==> src/rtl/i2c_reg_decoder_pkg.sv <==
// Shared definitions for the I2C register decoder: FSM state encoding and
// default slave address / pointer width.
package i2c_reg_decoder_pkg;

  localparam logic [6:0] DEF_DEV_ADDR = 7'h42;
  localparam int         DEF_REG_AW   = 4;

  typedef enum logic [2:0] {
    ST_IDLE   = 3'd0,
    ST_ADDR   = 3'd1,
    ST_PTR    = 3'd2,
    ST_WRITE  = 3'd3,
    ST_READ   = 3'd4,
    ST_IGNORE = 3'd5
  } state_t;

endpackage

==> src/rtl/i2c_reg_decoder_if.sv <==
// Byte-level link between the I2C rx/tx engines (master side) and the
// register decoder (slave side).
interface i2c_reg_decoder_if;

  // Handshake: frame_valid, bus_start, bus_stop and tx_next are single-cycle
  // strobes with no ready/backpressure; the decoder must accept them on the
  // cycle they are high. ack_en, rd_mode and tx_data are level outputs.
  logic [7:0] frame_in;
  logic       frame_valid;
  logic       bus_start;
  logic       bus_stop;
  logic       tx_next;
  logic       ack_en;
  logic       rd_mode;
  logic [7:0] tx_data;

  modport master (
    output frame_in, frame_valid, bus_start, bus_stop, tx_next,
    input  ack_en, rd_mode, tx_data
  );

  modport slave (
    input  frame_in, frame_valid, bus_start, bus_stop, tx_next,
    output ack_en, rd_mode, tx_data
  );

endinterface

==> src/rtl/i2c_reg_decoder_regfile.sv <==
// 2**AW x 8 register file: one synchronous write port, two asynchronous read
// ports, synchronous clear while rst_n is low.
module i2c_reg_decoder_regfile #(
  parameter int AW = 4
) (
  input  logic          clk,
  input  logic          rst_n,
  input  logic          we,
  input  logic [AW-1:0] waddr,
  input  logic [7:0]    wdata,
  input  logic [AW-1:0] raddr_a,
  output logic [7:0]    rdata_a,
  input  logic [AW-1:0] raddr_b,
  output logic [7:0]    rdata_b
);

  logic [7:0] mem [2**AW];

  always_ff @(posedge clk) begin
    if (!rst_n) begin
      for (int i = 0; i < 2**AW; i++) mem[i] <= 8'h00;
    end else if (we) begin
      mem[waddr] <= wdata;
    end
  end

  // Reads see the pre-edge contents, so a same-cycle write returns old data.
  assign rdata_a = mem[raddr_a];
  assign rdata_b = mem[raddr_b];

endmodule

==> src/rtl/i2c_reg_decoder.sv <==
// I2C slave transaction decoder: address byte, register pointer, then write
// data into an auto-incrementing register file; serves read bytes to tx.
module i2c_reg_decoder
  import i2c_reg_decoder_pkg::*;
#(
  parameter logic [6:0] DEV_ADDR = DEF_DEV_ADDR,
  parameter int         REG_AW   = DEF_REG_AW
) (
  input  logic                sys_clk,
  input  logic                rst_n,
  i2c_reg_decoder_if.slave    bus,
  output logic                reg_we,
  output logic [REG_AW-1:0]   reg_waddr,
  output logic [7:0]          reg_wdata,
  input  logic [REG_AW-1:0]   host_raddr,
  output logic [7:0]          host_rdata,
  output logic                ptr_err,
  output state_t              dbg_state
);

  state_t            state;
  logic [REG_AW-1:0] ptr;
  logic [7:0]        ptr_rdata;
  logic              addr_hit;
  logic              write_fire;

  assign addr_hit   = (bus.frame_in[7:1] == DEV_ADDR);
  // A START in the same cycle drops the byte, so it must not reach the array.
  assign write_fire = (state == ST_WRITE) && bus.frame_valid && !bus.bus_start;
  assign dbg_state  = state;

  i2c_reg_decoder_regfile #(.AW(REG_AW)) u_regfile (
    .clk     (sys_clk),
    .rst_n   (rst_n),
    .we      (write_fire),
    .waddr   (ptr),
    .wdata   (bus.frame_in),
    .raddr_a (ptr),
    .rdata_a (ptr_rdata),
    .raddr_b (host_raddr),
    .rdata_b (host_rdata)
  );

  always_ff @(posedge sys_clk) begin
    if (!rst_n) begin
      state       <= ST_IDLE;
      ptr         <= '0;
      bus.ack_en  <= 1'b0;
      bus.rd_mode <= 1'b0;
      bus.tx_data <= 8'h00;
      reg_we      <= 1'b0;
      reg_waddr   <= '0;
      reg_wdata   <= 8'h00;
      ptr_err     <= 1'b0;
    end else begin
      reg_we      <= write_fire;
      bus.tx_data <= ptr_rdata;
      if (write_fire) begin
        reg_waddr <= ptr;
        reg_wdata <= bus.frame_in;
      end

      if (bus.bus_start) begin
        state       <= ST_ADDR;
        bus.ack_en  <= 1'b0;
        bus.rd_mode <= 1'b0;
      end else begin
        case (state)
          ST_ADDR: if (bus.frame_valid) begin
            if (addr_hit && !bus.frame_in[0]) begin
              state      <= ST_PTR;
              bus.ack_en <= 1'b1;
            end else if (addr_hit) begin
              state       <= ST_READ;
              bus.ack_en  <= 1'b1;
              bus.rd_mode <= 1'b1;
            end else begin
              state      <= ST_IGNORE;
              bus.ack_en <= 1'b0;
            end
          end
          ST_PTR: if (bus.frame_valid) begin
            ptr   <= bus.frame_in[REG_AW-1:0];
            state <= ST_WRITE;
            if ((bus.frame_in >> REG_AW) != 8'h00) ptr_err <= 1'b1;
          end
          ST_WRITE: if (bus.frame_valid) ptr <= ptr + 1'b1;
          ST_READ:  if (bus.tx_next)     ptr <= ptr + 1'b1;
          default: ;
        endcase

        // STOP lands after the byte above has been processed.
        if (bus.bus_stop) begin
          state       <= ST_IDLE;
          bus.ack_en  <= 1'b0;
          bus.rd_mode <= 1'b0;
        end
      end
    end
  end

endmodule

==> src/flat_wrapper.sv <==
// flat-port wrapper written by rule: the top's interface ports become plain ports
module i2c_reg_decoder_flat import i2c_reg_decoder_pkg::*;
#(
  parameter logic [6:0] DEV_ADDR = DEF_DEV_ADDR,
  parameter int         REG_AW   = DEF_REG_AW
)
  (sys_clk, rst_n, reg_we, reg_waddr, reg_wdata, host_raddr, host_rdata, ptr_err, dbg_state, bus_frame_in, bus_frame_valid, bus_bus_start, bus_bus_stop, bus_tx_next, bus_ack_en, bus_rd_mode, bus_tx_data);
  i2c_reg_decoder_if bus_i ();
  input  logic sys_clk;
  input  logic rst_n;
  output logic reg_we;
  output logic [REG_AW-1:0] reg_waddr;
  output logic [7:0] reg_wdata;
  input  logic [REG_AW-1:0] host_raddr;
  output logic [7:0] host_rdata;
  output logic ptr_err;
  output state_t dbg_state;
  input wire logic [$bits(bus_i.frame_in)-1:0] bus_frame_in;
  input wire logic [$bits(bus_i.frame_valid)-1:0] bus_frame_valid;
  input wire logic [$bits(bus_i.bus_start)-1:0] bus_bus_start;
  input wire logic [$bits(bus_i.bus_stop)-1:0] bus_bus_stop;
  input wire logic [$bits(bus_i.tx_next)-1:0] bus_tx_next;
  output wire logic [$bits(bus_i.ack_en)-1:0] bus_ack_en;
  output wire logic [$bits(bus_i.rd_mode)-1:0] bus_rd_mode;
  output wire logic [$bits(bus_i.tx_data)-1:0] bus_tx_data;
  assign bus_i.frame_in = bus_frame_in;
  assign bus_i.frame_valid = bus_frame_valid;
  assign bus_i.bus_start = bus_bus_start;
  assign bus_i.bus_stop = bus_bus_stop;
  assign bus_i.tx_next = bus_tx_next;
  assign bus_ack_en = bus_i.ack_en;
  assign bus_rd_mode = bus_i.rd_mode;
  assign bus_tx_data = bus_i.tx_data;
  i2c_reg_decoder #(.DEV_ADDR(DEV_ADDR), .REG_AW(REG_AW)) u_core (.sys_clk(sys_clk), .rst_n(rst_n), .bus(bus_i), .reg_we(reg_we), .reg_waddr(reg_waddr), .reg_wdata(reg_wdata), .host_raddr(host_raddr), .host_rdata(host_rdata), .ptr_err(ptr_err), .dbg_state(dbg_state));
endmodule
==> config.mk <==
export PLATFORM = asap7
export DESIGN_NAME = i2c_reg_decoder_flat
export DESIGN_NICKNAME = d
export VERILOG_FILES = /design/src/rtl/i2c_reg_decoder_pkg.sv /design/src/rtl/i2c_reg_decoder_if.sv /design/src/rtl/i2c_reg_decoder_regfile.sv /design/src/rtl/i2c_reg_decoder.sv /design/src/flat_wrapper.sv
export SDC_FILE = /design/constraint.sdc
export NUM_CORES = 1
export LEC_CHECK = 0
export BUFFER_PORTS_ARGS = -buffer_cell BUFx2_ASAP7_75t_R
export CAP_MARGIN = 15
export CORE_MARGIN = 0.75
export CORE_UTILIZATION = 58
export CORNER = TC
export DETAILED_ROUTE_END_ITERATION = 6
export GPL_ROUTABILITY_DRIVEN = 0
export PLACE_DENSITY = 0.78
export SYNTH_ARGS = -nofsm -noshare
export SYNTH_HDL_FRONTEND = slang
export SYNTH_SLANG_ARGS = --single-unit
==> constraint.sdc <==
# times in ps, capacitances in fF
create_clock -name sys_clk -period 420 [get_ports sys_clk]
set_input_delay 21 -clock sys_clk [delete_from_list [all_inputs] [get_ports sys_clk]]
set_output_delay 21 -clock sys_clk [all_outputs]
set_load 1 [all_outputs]
==> impl_metrics.sql, run 1 <==
INSERT INTO impl_metrics (metric_group, metric, value, unit) VALUES
('yosys', 'complex_gate_fraction_of_the_synthesized_area', '27.3', '%'),
('sta', 'finalHoldWorstSlack', '1.41', 'ps'),
('clock_network', 'cts.path.max_buffers', '2', ''),
('sta', 'grt_setup_unrepaired', 'no', ''),
('yosys', 'synth_flop_cell', 'DFFHQNx1', ''),
('routing', 'detail_route.first_pass.iterations', '4', ''),
('worst_setup_path', 'worstPathRequired', '499', 'ps'),
('clock_network', 'clkTransAtPathRegs', '18', 'ps'),
('place', 'post-place-cells', '1197', ''),
('clock_network', 'clock_sink_count', '159', ''),
('routing', 'vias', '10300', ''),
('cells_and_area', 'layout-area-overhead-vs-synth', '7.54', '%'),
('die', 'die_height', '16.5', 'um'),
('worst_setup_path', 'cp_startpoint_kind', 'flop', ''),
('clock_network', 'clk_root_buffer_cell', 'BUFx4', ''),
('clock_network', 'postCtsSetupRepairBufs', '0', ''),
('sta', 'finClkSkew', '6.50', 'ps'),
('die', 'core_area', '221', 'um^2'),
('power_and_ir_drop', 'pwr_density_cell', '6860', 'nW/um^2'),
('worst_setup_path', 'critical_path.endpoint_type', 'flop', ''),
('yosys', 'yosys_cell_types', '35', ''),
('clock_network', 'tritoncts', 'done', ''),
('yosys', 'synth.avg_cell_area', '0.118', 'um^2'),
('worst_setup_path', 'worst-setup-path-type', 'reg2reg', ''),
('die', 'pin_count', '53', ''),
('routing', 'vias_per_cell', '8.32', ''),
('global_routing', 'number_of_global_route_vias_before_repair', '8612', ''),
('clock_network', 'htreeDepth', '4', ''),
('place', 'dp_slack', '96.2', 'ps'),
('routing', 'antenna_left', '0', ''),
('global_routing', 'gr-usage-all-layers', '14.5', '%'),
('sta', 'post-route-min-period', '356', 'ps'),
('run_status', 'run_status', 'finished clean', ''),
('global_routing', 'grt-ovfl-total', '0', ''),
('die', 'die_w', '16.5', 'um'),
('sta', 'fin_crit_sh', '84.7', '%'),
('sta', 'timing.final.max_slew_violations', '0', ''),
('yosys', 'synth_comb_area_leader', 'simple AND/OR/NAND/NOR gates', ''),
('routing', 'wl_per_instance', '2.61', 'um'),
('yosys', 'post_synth_fa_ha_maj_area_fraction', '0', '%'),
('clock_network', 'clock_latency', '87', 'ps'),
('clock_network', 'cts_resized', '0', ''),
('routing', 'finalWirelength', '3250', 'um'),
('yosys', 'synth-xor-area-share', '0.124', '%'),
('clock_network', 'cts_buffers', '17', ''),
('yosys', 'yosys_warnings', '1', ''),
('routing', 'drt-initial-drc-count', '374', ''),
('cells_and_area', 'finalNonFillerCells', '1243', ''),
('power_and_ir_drop', 'power.static_leakage', '144', 'nW'),
('yosys', 'post_synth_instance_area', '130', 'um^2'),
('sta', 'max_clock_freq', '2.81', 'GHz'),
('yosys', 'share_of_synthesized_registers_carrying_an_async_set_or_reset', '0', '%'),
('clock_network', 'postCtsHoldBufs', '14', ''),
('power_and_ir_drop', 'ir_drop', '2520', 'uV'),
('global_routing', 'grt_start_max_net_pins', '87', ''),
('cells_and_area', 'layout.filler_cells', '1177', ''),
('die', 'placementRows', '55', ''),
('worst_setup_path', 'critical_path_peak_fanout', '86', ''),
('yosys', 'synth_fp_nets', '1116', ''),
('sta', 'slew_headroom', '25.2', '%'),
('sta', 'finalHoldViolations', '0', ''),
('die', 'dieArea', '271', 'um^2'),
('sta', 'setup_viol', '0', ''),
('place', 'place_hpwl', '2170', 'um'),
('sta', 'max_slew.worst_pin.slew', '239', 'ps'),
('place', 'port-buffer-count', '52', ''),
('routing', 'post-route-drc-count', '0', ''),
('yosys', 'postSynthRegisterBits', '159', ''),
('flow_run', 'maxCapViolCount', '0', ''),
('yosys', 'synthesis.instances', '1098', ''),
('global_routing', 'grt_pass1_wl', '4800', 'um'),
('sta', 'setup_total_negative_slack', '0', 'ps'),
('cells_and_area', 'post-route-util', '63.1', '%'),
('sta', 'post-route-worst-setup-slack', '64.2', 'ps'),
('worst_setup_path', 'crit_path_arrival_time', '435', 'ps'),
('yosys', 'yosysSeqAreaShare', '35.7', '%'),
('yosys', 'synthSimpleGateAreaFrac', '27.4', '%'),
('worst_hold_path', 'worst_hold_path_type', 'in2reg', ''),
('cells_and_area', 'diodes', '0', ''),
('cells_and_area', 'layout-drive-gt1-share', '32.2', '%'),
('die', 'floorplan.initialDensity', '58.6', '%'),
('cells_and_area', 'nets', '1138', '');
synth_stat cells, types with 7 or more instances:
cell type | number | area, um^2
AO222x2 | 8 | 1.40
AND3x1 | 103 | 9.01
OR3x1 | 63 | 5.51
OA21x2 | 23 | 2.35
AND2x2 | 22 | 1.92
AO21x2 | 40 | 4.08
BUFx3 | 7 | 0.612
BUFx2 | 70 | 5.10
OR4x1 | 16 | 1.63
AO21x1 | 71 | 6.21
OA33x2 | 8 | 1.17
NOR2x1 | 12 | 1.05
INVx1 | 139 | 6.08
OAI21x1 | 42 | 4.90
OA211x2 | 125 | 14.6
NAND2x1 | 153 | 13.4
DFFHQNx1 | 159 | 46.4
layout make-up:
class / count / area [um^2] / share of cell area [%]
well taps: 110 / 3.21 / 2.30
repair buffers: 82 / 6.50 / 4.66
inverters: 143 / 6.39 / 4.57
clock inverters: 10 / 1.50 / 1.08
clock buffers: 22 / 4.53 / 3.25
multi-input cells: 717 / 71.1 / 50.9
flip-flops and latches: 159 / 46.4 / 33.2
registers in the layout, summed over array words and instances (netlist names):
register              cells
u_core.bus.ack_en         1
u_core.u_regfile.mem    128
u_core.reg_wdata          8
u_core.ptr                4
u_core.bus.tx_data        8
u_core.reg_waddr          4
u_core.bus.rd_mode        1
u_core.dbg_state          3
u_core.ptr_err            1
u_core.reg_we             1
logic make-up after synthesis:
| logic type | after synthesis |
|---|---|
| buf+inv | 222 |
| xor+xnor | 1 |
| simple gates | 394 |
| compound gates | 322 |
| flops | 159 |
metrics by stage:
step                power, W  instance area, um^2
floorplan           0.000518                  130
global placement    0.000533                  133
detailed placement  0.000533                  133
CTS                 0.000956                  140
global route        0.000971                  140
finish              0.000958                  140
critical path, stage by stage, from the launching register on:
cell	delay [ps]
DFFHQNx3	73
BUFx6f	39
OA211x2	77
OR4x1	47
AO222x2	44
metal layers:
layer / global-route usage (%) / wire (um) / vias to the layer above / part of all wire [%]
M1: - / - / 3863 / -
M7: 0 / 0 / - / 0
M4: 4.06 / 524 / 56 / 16
M3: 27.6 / 1510 / 903 / 46
M5: 2.78 / 51 / 2 / 1.6
M2: 36.5 / 1160 / 5513 / 36
M6: 0 / 1 / 0 / 0.031
cell usage in the layout, fill, tap and decap left out, types with 3 or more instances in the layout:
| cell | n |
|---|---|
| DFFHQNx1 | 158 |
| NAND2x1 | 153 |
| INVx1 | 138 |
| OA211x2 | 125 |
| AND3x1 | 103 |
| AO21x1 | 71 |
| BUFx2 | 66 |
| OR3x1 | 63 |
| OAI21x1 | 42 |
| AO21x2 | 40 |
| OA21x2 | 23 |
| AND2x2 | 22 |
| BUFx10 | 19 |
| OR4x1 | 16 |
| NOR2x1 | 12 |
| BUFx3 | 11 |
| OA33x2 | 8 |
| AO222x2 | 8 |
| AND4x1 | 6 |
| OR3x2 | 5 |
| BUFx6f | 5 |
| INVx2 | 4 |
| INVx6 | 4 |
| AND2x4 | 4 |
| INVx5 | 3 |
power by group:
part	internal, W	switching, W	leakage, nW
sequential	0.000448	0.000000771	34.9
clock	0.000240	0.000198	8.15
combinational	0.0000268	0.0000442	101
total	0.000715	0.000243	144
path summary, 6_finish.rpt:
kind,from,to,slack (ps),cells after the start
max reg2reg,u_core.ptr[1],u_core.bus.tx_data[5],64,4
min reg2reg,u_core.u_regfile.mem[8][1],u_core.u_regfile.mem[8][1],64,2
max,u_core.ptr[1],u_core.bus.tx_data[5],64,4
min,bus_frame_in[5],u_core.u_regfile.mem[12][5],1,3
Power figures use the tool's default switching activity.
==> run 2: changes to the inputs <==
clock period = 360 ps   (was 420 ps; I/O delays follow)
==> run 2 against run 1 <==
Against the previous run:
- the flow now finishes with violations (negative hold slack)
- combinational power is 20% higher
- first-iteration DRC count is 7.0% lower
- clock power is 18% higher
- final cell count is 0.64% higher
- power is 17% higher
- design area is 0.90% higher
- critical path type unchanged
==> impl_metrics.sql, run 2 (same netlist as run 1, synthesis figures left out) <==
INSERT INTO impl_metrics (metric_group, metric, value, unit) VALUES
('sta', 'post-route-min-period', '328', 'ps'),
('routing', 'post-route-drc-count', '0', ''),
('sta', 'setup_viol', '0', ''),
('worst_setup_path', 'worstPathRequired', '442', 'ps'),
('routing', 'detail_route_m4_wl', '529', 'um'),
('routing', 'vias_per_cell', '8.41', ''),
('clock_network', 'postCtsHoldBufs', '18', ''),
('clock_network', 'clock_latency', '88', 'ps'),
('routing', 'detail_route.wirelength.m2', '1160', 'um'),
('cells_and_area', 'mostFrequentLayoutCell', 'DFFHQNx1', ''),
('power_and_ir_drop', 'total_power', '0.00113', 'W'),
('flow_run', 'maxCapViolCount', '0', ''),
('clock_network', 'cts.path.max_buffers', '2', ''),
('sta', 'finClkSkew', '6.53', 'ps'),
('worst_setup_path', 'critical-path-max-stage-delay', '87', 'ps'),
('die', 'dieArea', '271', 'um^2'),
('clock_network', 'clk_root_buffer_cell', 'BUFx4', ''),
('global_routing', 'grt-ovfl-total', '0', ''),
('cells_and_area', 'layout-area-overhead-vs-synth', '8.50', '%'),
('power_and_ir_drop', 'power.static_leakage', '146', 'nW'),
('global_routing', 'grt_util_m3', '28.5', '%'),
('global_routing', 'm4_global_route_usage', '3.82', '%'),
('cells_and_area', 'layout-drive-gt1-share', '32.7', '%'),
('cells_and_area', 'largest_reg_flops', '128', ''),
('sta', 'timing.final.max_slew_violations', '0', ''),
('clock_network', 'postCtsSetupRepairBufs', '0', ''),
('worst_setup_path', 'critical_path.endpoint_type', 'flop', ''),
('place', 'place_hpwl', '2130', 'um'),
('worst_setup_path', 'critical_path.slowest_cell', 'DFFHQNx1', ''),
('sta', 'fin_crit_sh', '91.2', '%'),
('global_routing', 'm2_routing_resource_usage_after_global_routing', '37.4', '%'),
('clock_network', 'tritoncts', 'done', ''),
('routing', 'vias', '10500', ''),
('power_and_ir_drop', 'ir_drop', '3210', 'uV'),
('sta', 'max_clock_freq', '3.05', 'GHz'),
('cells_and_area', 'commonest_cells_after_routing_fill_and_taps_aside', '158 x DFFHQNx1, 153 x NAND2x1, 138 x INVx1, 125 x OA211x2, 103 x AND3x1', ''),
('worst_setup_path', 'critical_path_peak_fanout', '15', ''),
('worst_setup_path', 'cell_by_cell_listing_of_the_critical_path', 'INVx6 > OR5x2 > OR3x2 > AND3x1 > AO21x2 > BUFx2', ''),
('die', 'floorplan.initialDensity', '58.6', '%'),
('sta', 'slew_headroom', '42.4', '%'),
('die', 'core_area', '221', 'um^2'),
('place', 'port-buffer-count', '52', ''),
('sta', 'max_slew.worst_pin.slew', '184', 'ps'),
('routing', 'antenna_left', '0', ''),
('place', 'post-place-cells', '1198', ''),
('power_and_ir_drop', 'pwr_density_cell', '7990', 'nW/um^2'),
('die', 'die_w', '16.5', 'um'),
('worst_setup_path', 'worst-setup-path-type', 'reg2reg', ''),
('cells_and_area', 'layout_top_registers', 'u_core.u_regfile.mem x128, u_core.bus.tx_data x8, u_core.reg_wdata x8', ''),
('sta', 'finalHoldViolations', '1', ''),
('clock_network', 'cts_resized', '0', ''),
('sta', 'finalHoldWorstSlack', '-0.0568', 'ps'),
('worst_setup_path', 'crit_path_arrival_time', '410', 'ps'),
('sta', 'grt_setup_unrepaired', 'no', ''),
('routing', 'drt-initial-drc-count', '348', ''),
('clock_network', 'clkTransAtPathRegs', '19', 'ps'),
('cells_and_area', 'reg_with_most_ffs', 'u_core.u_regfile.mem', ''),
('worst_setup_path', 'cp_startpoint_kind', 'flop', ''),
('clock_network', 'clock_sink_count', '159', ''),
('run_status', 'failing_checks', 'negative hold slack', ''),
('clock_network', 'htreeDepth', '4', ''),
('die', 'pin_count', '53', ''),
('die', 'die_height', '16.5', 'um'),
('sta', 'setup_total_negative_slack', '0', 'ps'),
('global_routing', 'grt_pass1_wl', '4850', 'um'),
('cells_and_area', 'nets', '1146', ''),
('run_status', 'run_status', 'finished with violations', ''),
('global_routing', 'grt_start_max_net_pins', '97', ''),
('routing', 'wl_per_instance', '2.62', 'um'),
('die', 'placementRows', '55', ''),
('global_routing', 'gr-usage-all-layers', '14.8', '%'),
('global_routing', 'number_of_global_route_vias_before_repair', '8705', ''),
('routing', 'finalWirelength', '3280', 'um'),
('worst_hold_path', 'worst_hold_path_type', 'in2reg', ''),
('routing', 'detail_route.first_pass.iterations', '6', ''),
('cells_and_area', 'finalNonFillerCells', '1251', ''),
('clock_network', 'cts_buffers', '17', ''),
('cells_and_area', 'diodes', '0', ''),
('global_routing', 'grt-busiest-layer', 'M2', ''),
('routing', 'm3RoutedLength', '1540', 'um');
[run 2: through the flow]
stage	setup slack [ps]	area (um^2)	hold WS, ps	utilization (%)
after floorplan	97.6	130	25.9	-
after global placement	57.9	133	62.7	60.0
after detailed placement	54.3	133	62.8	60.0
after CTS	41.7	141	0.409	63.5
after global routing	30.6	141	1.48	63.6
final	31.8	141	-0.0568	63.6
[run 2: metal layers]
layer	share of wire, %	vias to the layer above
M5	1.5	0
M2	35	5547
M6	0	0
M4	16	78
M1	-	3879
M3	47	1018
M7	0	-
[run 2: worst paths after layout]
check | start | to | slack (ps) | cells after the start
setup / recovery | u_core.dbg_state[2] | u_core.u_regfile.mem[14][5] | 32 | 6
hold / removal | bus_frame_in[3] | u_core.ptr[3] | -0.06 | 4
setup reg to reg | u_core.dbg_state[2] | u_core.u_regfile.mem[14][5] | 32 | 6
hold reg to reg | u_core.u_regfile.mem[8][5] | u_core.u_regfile.mem[8][5] | 63 | 2
[run 2: area by class of cell]
type,count,area [um^2]
well taps,110,3.21
repair buffers,90,7.28
multi-input cells,717,71.1
clock inverters,12,2.16
inverters,143,6.39
fillers,1184,80.5
clock buffers,20,4.36
flip-flops and latches,159,46.4
[run 2: critical path, delay by kind of cell, from the launching register on]
family | cells | cell delay [ps]
DFF | 1 | 87
buffers and inverters | 2 | 35
AOI/OAI and AO/OA | 1 | 24
and+or+nand+nor | 3 | 167
[run 2: report_power, final]
part	total [W]	internal [W]	switching [W]
clock	0.000516	0.000277	0.000239
combinational	0.0000855	0.0000324	0.0000530
sequential	0.000524	0.000523	0.000000892
total	0.00113	0.000832	0.000293
==> run 3: changes to the inputs <==
SETUP_SLACK_MARGIN = 40.0   (was unset)
==> run 3 against run 2 <==
Against the previous run:
- the flow now finishes without violations
- sequential share of layout area barely moved
- global-route usage barely moved
- core utilization barely moved
- setup slack improved by 14 ps
- design area barely moved
- sequential power barely moved
- wire length fell by 0.27%
- via count fell by 1.2%
- flip-flop and latch count did not move
- non-clock buffer count fell by 1
- clock power barely moved
==> impl_metrics.sql, run 3 (same netlist as run 1, synthesis figures left out) <==
INSERT INTO impl_metrics (metric_group, metric, value, unit) VALUES
('routing', 'm3RoutedLength', '1540', 'um'),
('clock_network', 'cts_buffers', '17', ''),
('power_and_ir_drop', 'cell_internal_pwr', '0.000832', 'W'),
('sta', 'max_clock_freq', '3.18', 'GHz'),
('clock_network', 'clk_root_buffer_cell', 'BUFx4', ''),
('power_and_ir_drop', 'power.static_leakage', '146', 'nW'),
('clock_network', 'cts_resized', '0', ''),
('clock_network', 'tritoncts', 'done', ''),
('die', 'core_area', '221', 'um^2'),
('sta', 'post-route-min-period', '315', 'ps'),
('clock_network', 'cts.path.max_buffers', '2', ''),
('worst_setup_path', 'worstPathRequired', '440', 'ps'),
('place', 'port-buffer-count', '52', ''),
('place', 'place_hpwl', '2130', 'um'),
('routing', 'finalWirelength', '3270', 'um'),
('worst_setup_path', 'worst-setup-path-type', 'reg2reg', ''),
('flow_run', 'maxCapViolCount', '0', ''),
('die', 'pin_count', '53', ''),
('routing', 'drt-initial-drc-count', '441', ''),
('sta', 'grt_setup_unrepaired', 'no', ''),
('routing', 'detail_route.wirelength.m2', '1170', 'um'),
('cells_and_area', 'reg_with_most_ffs', 'u_core.u_regfile.mem', ''),
('clock_network', 'postCtsHoldBufs', '17', ''),
('global_routing', 'number_of_global_route_vias_before_repair', '8693', ''),
('power_and_ir_drop', 'pwr_density_cell', '7990', 'nW/um^2'),
('worst_setup_path', 'critical-path-max-stage-delay', '86', 'ps'),
('sta', 'fin_crit_sh', '87.4', '%'),
('routing', 'vias_per_cell', '8.31', ''),
('routing', 'vias', '10400', ''),
('worst_setup_path', 'critical_path.slowest_cell', 'DFFHQNx1', ''),
('clock_network', 'clkTransAtPathRegs', '20', 'ps'),
('routing', 'post-route-drc-count', '0', ''),
('cells_and_area', 'mostFrequentLayoutCell', 'DFFHQNx1', ''),
('power_and_ir_drop', 'switching_share', '26.0', '%'),
('routing', 'wl_per_instance', '2.62', 'um'),
('clock_network', 'clock_sink_count', '159', ''),
('worst_setup_path', 'critical_path_peak_fanout', '15', ''),
('die', 'dieArea', '271', 'um^2'),
('sta', 'max_slew.worst_pin.slew', '181', 'ps'),
('cells_and_area', 'diodes', '0', ''),
('power_and_ir_drop', 'power.clock.fraction', '45.9', '%'),
('global_routing', 'gr-usage-all-layers', '14.8', '%'),
('cells_and_area', 'largest_reg_flops', '128', ''),
('worst_hold_path', 'worst_hold_path_type', 'in2reg', ''),
('routing', 'antenna_left', '0', ''),
('die', 'placementRows', '55', ''),
('cells_and_area', 'layout-drive-gt1-share', '32.6', '%'),
('sta', 'finClkSkew', '6.72', 'ps'),
('die', 'die_w', '16.5', 'um'),
('global_routing', 'grt_pass1_wl', '4850', 'um'),
('global_routing', 'grt_start_max_net_pins', '97', ''),
('clock_network', 'htreeDepth', '4', ''),
('sta', 'slew_headroom', '43.4', '%'),
('worst_setup_path', 'crit_path_arrival_time', '395', 'ps'),
('worst_setup_path', 'critical_path.endpoint_type', 'flop', ''),
('run_status', 'run_status', 'finished clean', ''),
('sta', 'setup_total_negative_slack', '0', 'ps'),
('sta', 'finalHoldWorstSlack', '0.329', 'ps'),
('clock_network', 'clock_latency', '87', 'ps'),
('worst_setup_path', 'critical_path.n_buffers_inverters', '1', ''),
('power_and_ir_drop', 'power.combinational.fraction', '7.6', '%'),
('cells_and_area', 'commonest_cells_after_routing_fill_and_taps_aside', '158 x DFFHQNx1, 153 x NAND2x1, 138 x INVx1, 125 x OA211x2, 103 x AND3x1', ''),
('clock_network', 'postCtsSetupRepairBufs', '0', ''),
('power_and_ir_drop', 'p_sw', '0.000293', 'W'),
('worst_setup_path', 'cp_startpoint_kind', 'flop', ''),
('worst_setup_path', 'critical_path.top_delay_family', 'simple AND/OR/NAND/NOR gates', ''),
('power_and_ir_drop', 'seq_power_share', '46.5', '%'),
('routing', 'detail_route.first_pass.iterations', '5', ''),
('die', 'floorplan.initialDensity', '58.6', '%'),
('die', 'die_height', '16.5', 'um'),
('global_routing', 'grt-ovfl-total', '0', ''),
('routing', 'detail_route_m4_wl', '508', 'um'),
('sta', 'setup_viol', '0', ''),
('worst_setup_path', 'cell_by_cell_listing_of_the_critical_path', 'INVx6 > OR5x2 > OR3x1 > AND3x1 > AO21x1', ''),
('sta', 'finalHoldViolations', '0', ''),
('cells_and_area', 'layout-area-overhead-vs-synth', '8.45', '%'),
('sta', 'timing.final.max_slew_violations', '0', ''),
('cells_and_area', 'nets', '1145', ''),
('power_and_ir_drop', 'ir_drop', '3210', 'uV'),
('cells_and_area', 'layout_top_registers', 'u_core.u_regfile.mem x128, u_core.bus.tx_data x8, u_core.reg_wdata x8', '');
run 3: through the flow:
| step | instances | total power [W] | cell area (um^2) | setup WS [ps] | util, % |
|---|---|---|---|---|---|
| 2_1_floorplan | 1098 | 0.000605 | 130 | 97.6 | - |
| 3_3_place_gp | 1198 | 0.000623 | 133 | 57.9 | 60.0 |
| 3_5_place_dp | 1198 | 0.000623 | 133 | 54.3 | 60.0 |
| 4_1_cts | 1247 | 0.00112 | 141 | 51.1 | 63.5 |
| 5_1_grt | 1250 | 0.00114 | 141 | 42.3 | 63.6 |
| 6_report | 1250 | 0.00112 | 141 | 45.4 | 63.6 |
run 3: final timing paths:
check,from,endpoint,slack (ps),cells past startpoint
worst max-delay path,u_core.dbg_state[2],u_core.u_regfile.mem[12][0],45,5
worst max register to register,u_core.dbg_state[2],u_core.u_regfile.mem[12][0],45,5
worst min-delay path,bus_frame_in[3],u_core.ptr[3],0.3,4
worst min register to register,u_core.u_regfile.mem[8][5],u_core.u_regfile.mem[8][5],63,2
run 3: worst reg2reg max path, stage delays in order, from the launching register on:
cell and delay, ps:
DFFHQNx1 86, INVx6 17, OR5x2 81, OR3x1 68, AND3x1 33, AO21x1 23
run 3: cell type report:
| class | count | area [um^2] |
|---|---|---|
| Multi-Input combinational cell | 717 | 71.1 |
| Tap cell | 110 | 3.21 |
| Fill cell | 1182 | 80.6 |
| Timing Repair Buffer | 89 | 7.20 |
| Clock inverter | 12 | 2.16 |
| Inverter | 143 | 6.39 |
| Clock buffer | 20 | 4.36 |
| Sequential cell | 159 | 46.4 |
run 3: power by group through the flow:
stage / Sequential (W) / Clock, W / Combinational [W]
floorplan: 0.000542 / 0 / 0.0000624
global placement: 0.000543 / 0 / 0.0000799
detailed placement: 0.000543 / 0 / 0.0000801
CTS: 0.000524 / 0.000514 / 0.0000837
global route: 0.000523 / 0.000531 / 0.0000881
finish: 0.000523 / 0.000516 / 0.0000854
run 3: layer usage:
metal  vias up  part of all wire, %  global-route usage [%]
M1        3877                    -                       -
M2        5480                   36                    37.4
M3         970                   47                    28.5
M4          62                   16                    3.82
M5           2                  1.3                    2.36
M6           0                    0                       0
M7           -                    0                       0
